==> src/rtl/alarm_ctrl.sv <==
// Alarm stage for the HH:MM:SS clock: programmable alarm time, ring/snooze/stop/timeout FSM.
// Optional hourly chime is compiled in when ALARM_CHIME_EN is defined.
module alarm_ctrl #(
    parameter int DEF_H      = 6,
    parameter int DEF_M      = 0,
    parameter int SNOOZE_MIN = 9,
    parameter int RING_SEC   = 60,
    parameter int MAX_SNOOZE = 3
) (
    input  logic       CLOCK_50,
    input  logic       RESET,
    input  logic       SEC,
    input  logic [4:0] HOURS,
    input  logic [5:0] MINUTES,
    input  logic [5:0] SECONDS,
    input  logic [4:0] SET_H,
    input  logic [5:0] SET_M,
    input  logic       SET_LOAD,
    input  logic       ARM,
    input  logic       SNOOZE,
    input  logic       STOP,
    output logic [4:0] ALARM_H,
    output logic [5:0] ALARM_M,
    output logic       LOAD_ERR,
    output logic       ARMED,
    output logic       RINGING,
    output logic       BLINK,
    output logic       SNOOZING,
    output logic [1:0] SNZ_CNT,
    output logic       CHIME
);

    localparam logic [11:0] SNZ_LOAD  = 12'(SNOOZE_MIN * 60);
    localparam logic [7:0]  RING_LAST = 8'(RING_SEC - 1);

    typedef enum logic [1:0] {
        S_DISARMED,
        S_ARMED,
        S_RINGING,
        S_SNOOZING
    } state_t;

    state_t      state_q, state_d;
    logic [7:0]  ring_q, ring_d;
    logic [11:0] snz_left_q, snz_left_d;
    logic [1:0]  snz_cnt_d;
    logic        blink_d;
    logic        hit_q, hit_prev, trigger;
    logic        load_ok;

    // Edge-detect the match so one matching second produces a single trigger.
    assign trigger = hit_q & ~hit_prev;
    assign load_ok = (SET_H <= 5'd23) && (SET_M <= 6'd59);

    always_comb begin
        state_d    = state_q;
        ring_d     = ring_q;
        snz_left_d = snz_left_q;
        snz_cnt_d  = SNZ_CNT;
        blink_d    = BLINK;
        if (!ARM) begin
            state_d    = S_DISARMED;
            ring_d     = 8'd0;
            snz_left_d = 12'd0;
            snz_cnt_d  = 2'd0;
            blink_d    = 1'b0;
        end else begin
            case (state_q)
                S_DISARMED: state_d = S_ARMED;
                S_ARMED: begin
                    if (trigger) begin
                        state_d = S_RINGING;
                        ring_d  = 8'd0;
                        blink_d = 1'b1;
                    end
                end
                S_RINGING: begin
                    // A SNOOZE beyond the allowance falls through to normal second counting.
                    if (STOP) begin
                        state_d   = S_ARMED;
                        snz_cnt_d = 2'd0;
                        blink_d   = 1'b0;
                    end else if (SNOOZE && (int'(SNZ_CNT) < MAX_SNOOZE)) begin
                        state_d    = S_SNOOZING;
                        snz_cnt_d  = SNZ_CNT + 2'd1;
                        snz_left_d = SNZ_LOAD;
                        blink_d    = 1'b0;
                    end else if (SEC) begin
                        if (ring_q == RING_LAST) begin
                            state_d   = S_ARMED;
                            ring_d    = 8'd0;
                            snz_cnt_d = 2'd0;
                            blink_d   = 1'b0;
                        end else begin
                            ring_d  = ring_q + 8'd1;
                            blink_d = ~BLINK;
                        end
                    end
                end
                S_SNOOZING: begin
                    if (STOP) begin
                        state_d    = S_ARMED;
                        snz_cnt_d  = 2'd0;
                        snz_left_d = 12'd0;
                    end else if (SEC) begin
                        if (snz_left_q <= 12'd1) begin
                            state_d    = S_RINGING;
                            snz_left_d = 12'd0;
                            ring_d     = 8'd0;
                            blink_d    = 1'b1;
                        end else begin
                            snz_left_d = snz_left_q - 12'd1;
                        end
                    end
                end
                default: state_d = S_DISARMED;
            endcase
        end
    end

    always_ff @(posedge CLOCK_50 or posedge RESET) begin
        if (RESET) begin
            state_q    <= S_DISARMED;
            ring_q     <= 8'd0;
            snz_left_q <= 12'd0;
            SNZ_CNT    <= 2'd0;
            BLINK      <= 1'b0;
            ARMED      <= 1'b0;
            RINGING    <= 1'b0;
            SNOOZING   <= 1'b0;
            hit_q      <= 1'b0;
            hit_prev   <= 1'b0;
            ALARM_H    <= 5'(DEF_H);
            ALARM_M    <= 6'(DEF_M);
            LOAD_ERR   <= 1'b0;
        end else begin
            state_q    <= state_d;
            ring_q     <= ring_d;
            snz_left_q <= snz_left_d;
            SNZ_CNT    <= snz_cnt_d;
            BLINK      <= blink_d;
            ARMED      <= (state_d != S_DISARMED);
            RINGING    <= (state_d == S_RINGING);
            SNOOZING   <= (state_d == S_SNOOZING);
            hit_q      <= ARM && (HOURS == ALARM_H) && (MINUTES == ALARM_M) && (SECONDS == 6'd0);
            hit_prev   <= hit_q;
            LOAD_ERR   <= SET_LOAD && !load_ok;
            if (SET_LOAD && load_ok) begin
                ALARM_H <= SET_H;
                ALARM_M <= SET_M;
            end
        end
    end

`ifdef ALARM_CHIME_EN
    // Chime is resampled every second, so it stays up for exactly the top-of-hour second.
    always_ff @(posedge CLOCK_50 or posedge RESET) begin
        if (RESET) begin
            CHIME <= 1'b0;
        end else if (!ARM) begin
            CHIME <= 1'b0;
        end else if (SEC) begin
            CHIME <= (MINUTES == 6'd0) && (SECONDS == 6'd0);
        end
    end
`else
    assign CHIME = 1'b0;
`endif

endmodule
==> config.mk <==
export PLATFORM = asap7
export DESIGN_NAME = alarm_ctrl
export DESIGN_NICKNAME = d
export VERILOG_FILES = /design/src/rtl/alarm_ctrl.sv
export SDC_FILE = /design/constraint.sdc
export NUM_CORES = 1
export LEC_CHECK = 0
export BUFFER_PORTS_ARGS = -buffer_cell BUFx2_ASAP7_75t_R
export CORE_MARGIN = 2
export CORE_UTILIZATION = 30
export CORNER = WC
export CTS_CLUSTER_SIZE = 10
export DETAILED_ROUTE_END_ITERATION = 12
export PLACE_DENSITY = 0.49
export SYNTH_ARGS = -nofsm -noshare
export SYNTH_HDL_FRONTEND = slang
export SYNTH_SLANG_ARGS = --single-unit
==> constraint.sdc <==
# times in ps, capacitances in fF
create_clock -name CLOCK_50 -period 420 [get_ports CLOCK_50]
set_clock_uncertainty 10 [all_clocks]
set_input_delay 105 -clock CLOCK_50 [delete_from_list [all_inputs] [get_ports CLOCK_50]]
set_output_delay 105 -clock CLOCK_50 [all_outputs]
set_load 5 [all_outputs]
==> flow_metrics.py <==
metrics = {
    "run_status": {
        "outcome": "finished, violations left",
        "violations": "negative setup slack",
    },
    "clock_tree": {
        "h-tree-depth": 2,
        "clock_latency_ps": 83,
        "ctsHoldBuffers": 0,
        "cts_buffers": 5,
        "clockBufferDepth": 2,
        "clkTransAtPathRegs_ps": 40,
        "cts-root-buf": "BUFx4",
        "clock-sinks": 42,
        "cts_tree": "done",
    },
    "synthesis": {
        "synth_comb_area_leader": "compound AO/OA/AOI/OAI gates",
        "synth_area_leaders": "DFFASRHQNx1, INVx1, OA21x2",
        "ys_seq_area_share_pct": 41.3,
        "yosys.area_share.simple_pct": 21.1,
        "synth_area_um2": 38.6,
        "synthXorXnorAreaFrac_pct": 4.99,
        "synth_top_area_cell": "DFFASRHQNx1",
        "postSynthCellCount": 279,
        "syn_avg_cell_area_um2": 0.138,
        "synthAdderAreaFrac_pct": 0,
        "ys_types": 41,
        "synth_warnings": 1,
        "synth_compound_area_share_pct": 22.6,
        "synth.top_cell.area_share_pct": 41.3,
        "synth_seq_cells": 42,
    },
    "power_and_ir_drop": {
        "power.switching_uw": 68.2,
        "switching_share_pct": 36.5,
        "clkPwrFrac_pct": 28.2,
        "internal_power_uw": 118,
        "vdd_drop_max_mv": 1.38,
        "combPwrFrac_pct": 32.6,
        "power_frac_seq_pct": 39.2,
        "power_leakage_nw": 520,
        "p_per_area_nw_per_um2": 3690,
    },
    "final_layout": {
        "final_nets": 449,
        "stdcell_count": 497,
        "drive_gt1_share_pct": 43.4,
        "antenna_cells": 0,
        "stdcell_area_um2": 50.5,
        "fillCellCount": 660,
        "area_delta_synth_final_pct": 31.0,
    },
    "critical_path": {
        "crit_path_end": "ring_q[6]",
        "startpoint": "ring_q[3]",
        "r2r_start": "ring_q[3]",
        "cp.arrival_ps": 490,
        "r2r_end": "ring_q[6]",
        "cpMostUsedCell": "OR3x1",
        "cp_slowest_cell": "DFFASRHQNx1",
        "worstPathMaxFanout": 7,
        "r2r_slack_ps": -0.3,
        "worstSetupStartpointType": "register",
        "path_class": "register to register",
        "crit_chain": "OR3x1 -> OR5x1 -> OA211x2 -> OR3x1 -> AO32x1",
        "r2r_cells": 5,
        "max_stage_delay_ps": 100,
        "required_ps": 489,
        "cp-end-kind": "register",
    },
    "floorplan": {
        "num_rows": 41,
        "num_io_pins": 54,
        "core_area_um2": 125,
        "fp.dieW_um": 15.3,
        "start_util_pct": 30.9,
        "die_h_um": 15.3,
        "die-area_um2": 235,
    },
    "global_route": {
        "grt_max_degree": 22,
        "grt_usage_pct": 4.61,
        "gr-total-overflow": 0,
        "grt_pass1_vias": 2747,
        "grt_pass1_wl_um": 1390,
    },
    "job": {
        "cap_violations": 0,
    },
    "sta": {
        "report.final.slew_viol_count": 0,
        "period_share_pct": 100,
        "worstMarginPinSlew_ps": 149,
        "setup_ws_ps": -0.262,
        "finalHoldViolations": 0,
        "rsz0062_at_grt": "true",
        "period_minus_slack_ps": 420,
        "relSlewSlack_pct": 53.4,
        "fmax_mhz": 2380,
        "setup_viol": 1,
    },
    "placement": {
        "dp_hpwl_um": 692,
        "portBuffers": 52,
        "place.gp.congestion": 0.528,
        "dp_cells": 482,
        "placed_area_um2": 49.0,
    },
    "route": {
        "wl_m2_um": 369,
        "drt-pass1-iter-count": 3,
        "drt-initial-drc-count": 50,
        "route.m3.wl_um": 369,
        "wl_per_cell_um": 1.74,
        "drc": 0,
        "num_vias": 2978,
        "routed_wl_um": 866,
        "dr_wl_m4_um": 112,
        "ant_nets": 0,
        "via_per_inst": 5.99,
    },
    "worst_hold_path": {
        "hold_class": "primary input to register",
    },
}
cell usage in the layout, fill, tap and decap left out, types with 2 or more instances in the layout:
master       synthesis  routed
OR4x1                5       5
AND4x1               7       5
AO32x1               9       8
OA211x2              2       2
OR3x1               11      11
BUFx6f               3       8
INVx1               43      42
OA21x2              17      17
NOR3x1               2       2
AND3x1               9       9
AOI21x1              2       2
BUFx3                2       6
OR2x2                5       5
BUFx4                0       5
XNOR2x2              4       4
AND2x2              10      10
INVx2                3       4
AO22x1               4       4
AO211x2              2       2
OAI21x1             13      13
NOR2x1               8       8
OAI22x1              3       3
DFFASRHQNx1         42      42
AND4x2               2       4
INVx4                0       2
OR3x2                2       2
XOR2x2               8       8
NAND2x1             10       9
AOI22x1              2       2
TIEHIx1              1      42
BUFx2               13      91
AND5x1               3       2
AOI211x1             3       3
AO21x1              17      17
OR5x1                4       4
Yosys cell counts:
master	count
AND2x2	10
INVx1	43
BUFx6f	3
BUFx3	2
AO32x1	9
AND3x1	9
AOI211x1	3
TIELOx1	1
AOI21x1	2
NOR2x1	8
NAND2x1	10
OR2x4	1
OA31x2	1
OAI22x1	3
OA211x2	2
OR5x1	4
DFFASRHQNx1	42
AO22x1	4
XNOR2x2	4
OR3x2	2
AND4x2	2
BUFx2	13
OR2x6	1
XOR2x2	8
AO211x2	2
NOR3x1	2
AND5x1	3
NOR2x2	1
AOI22x1	2
OR4x1	5
OR2x2	5
OR3x1	11
AND3x2	1
INVx2	3
BUFx8	1
AO21x1	17
NAND3x1	1
OAI21x1	13
OA21x2	17
TIEHIx1	1
AND4x1	7
kinds of logic (layout without fill, tap and decap cells):
kind of cell / Yosys count / after routing
buffers and inverters: 65 / 160
AO/OA/AOI/OAI: 75 / 75
other: 2 / 43
flip-flops: 42 / 42
XOR/XNOR: 12 / 12
AND/OR/NAND/NOR: 83 / 83
metrics by stage:
| step | total power [mW] | util (%) | setup slack, ps | hold WS [ps] | setup TNS [ps] |
|---|---|---|---|---|---|
| 4_1_cts | 0.189 | 40.2 | -10.5 | 14.9 | -22.8 |
| 5_1_grt | 0.196 | 40.4 | -10.7 | 11.7 | -46.2 |
| 3_3_place_gp | 0.136 | 39.2 | -19.6 | 73.0 | -80.8 |
| 6_report | 0.187 | 40.4 | -0.262 | 18.7 | -0.262 |
| 3_5_place_dp | 0.136 | 39.2 | -24.7 | 75.1 | -114 |
| 2_1_floorplan | 0.118 | - | -31.7 | 69.4 | -72.5 |
sequential cells by signal, summed over array words and instances, names as in the netlist, 2 cells and up:
signal	cells
ALARM_H	5
ALARM_M	6
SNZ_CNT	2
ring_q	8
snz_left_q	12
state_q	2
timing repair:
| action | 4_1_cts | 5_1_grt |
|---|---|---|
| setup endpoints to repair | 8 | 12 |
| setup buffers | 5 | 2 |
| gates resized for setup | 1 | 5 |
| pin swaps | 10 | 3 |
| gates cloned | 0 | 0 |
| hold endpoints to repair | 0 | 0 |
worst max-delay path: cells and delay by family (launching register included):
kind / cells / cell delay (ps)
DFF: 1 / 100
and+or+nand+nor: 3 / 189
AOI/OAI and AO/OA: 2 / 117
routing by layer:
layer  vias up  global-route usage, %  part of all wire, %
M1        1181                      -                    -
M2        1669                   10.3                   43
M3         110                   7.91                   43
M4          18                   3.42                   13
M5           0                   1.17                  1.6
M6           0                      0                    0
M7           -                      0                    0
worst min path at each step:
stage / start / endpoint / slack [ps] / depth (start not counted)
2_1_floorplan: ring_q[7] / ring_q[7] / 69 / 1
3_3_place_gp: ring_q[7] / ring_q[7] / 73 / 1
3_5_place_dp: ring_q[7] / ring_q[7] / 75 / 1
4_1_cts: ARM / ARMED / 15 / 1
5_1_grt: ARM / ARMED / 12 / 1
6_report: ARM / ARMED / 19 / 1
power groups by stage:
stage | logic, mW | clock network [mW] | registers [mW]
after floorplan | 0.0428 | 0 | 0.0754
after global placement | 0.0607 | 0 | 0.0752
after detailed placement | 0.0610 | 0 | 0.0750
after CTS | 0.0610 | 0.0545 | 0.0732
after global routing | 0.0642 | 0.0579 | 0.0736
final | 0.0608 | 0.0527 | 0.0732
final cells by class:
type	instances	area (um^2)	area share, %
Clock buffer	5	0.510	1.01
Clock inverter	3	0.248	0.491
Inverter	46	2.07	4.10
Multi-Input combinational cell	170	19.1	37.7
Sequential cell	42	15.9	31.5
Tap cell	82	2.39	4.73
Tie cell	43	1.88	3.72
Timing Repair Buffer	106	8.44	16.7
Note: power is estimated with default switching activity, not from simulation.
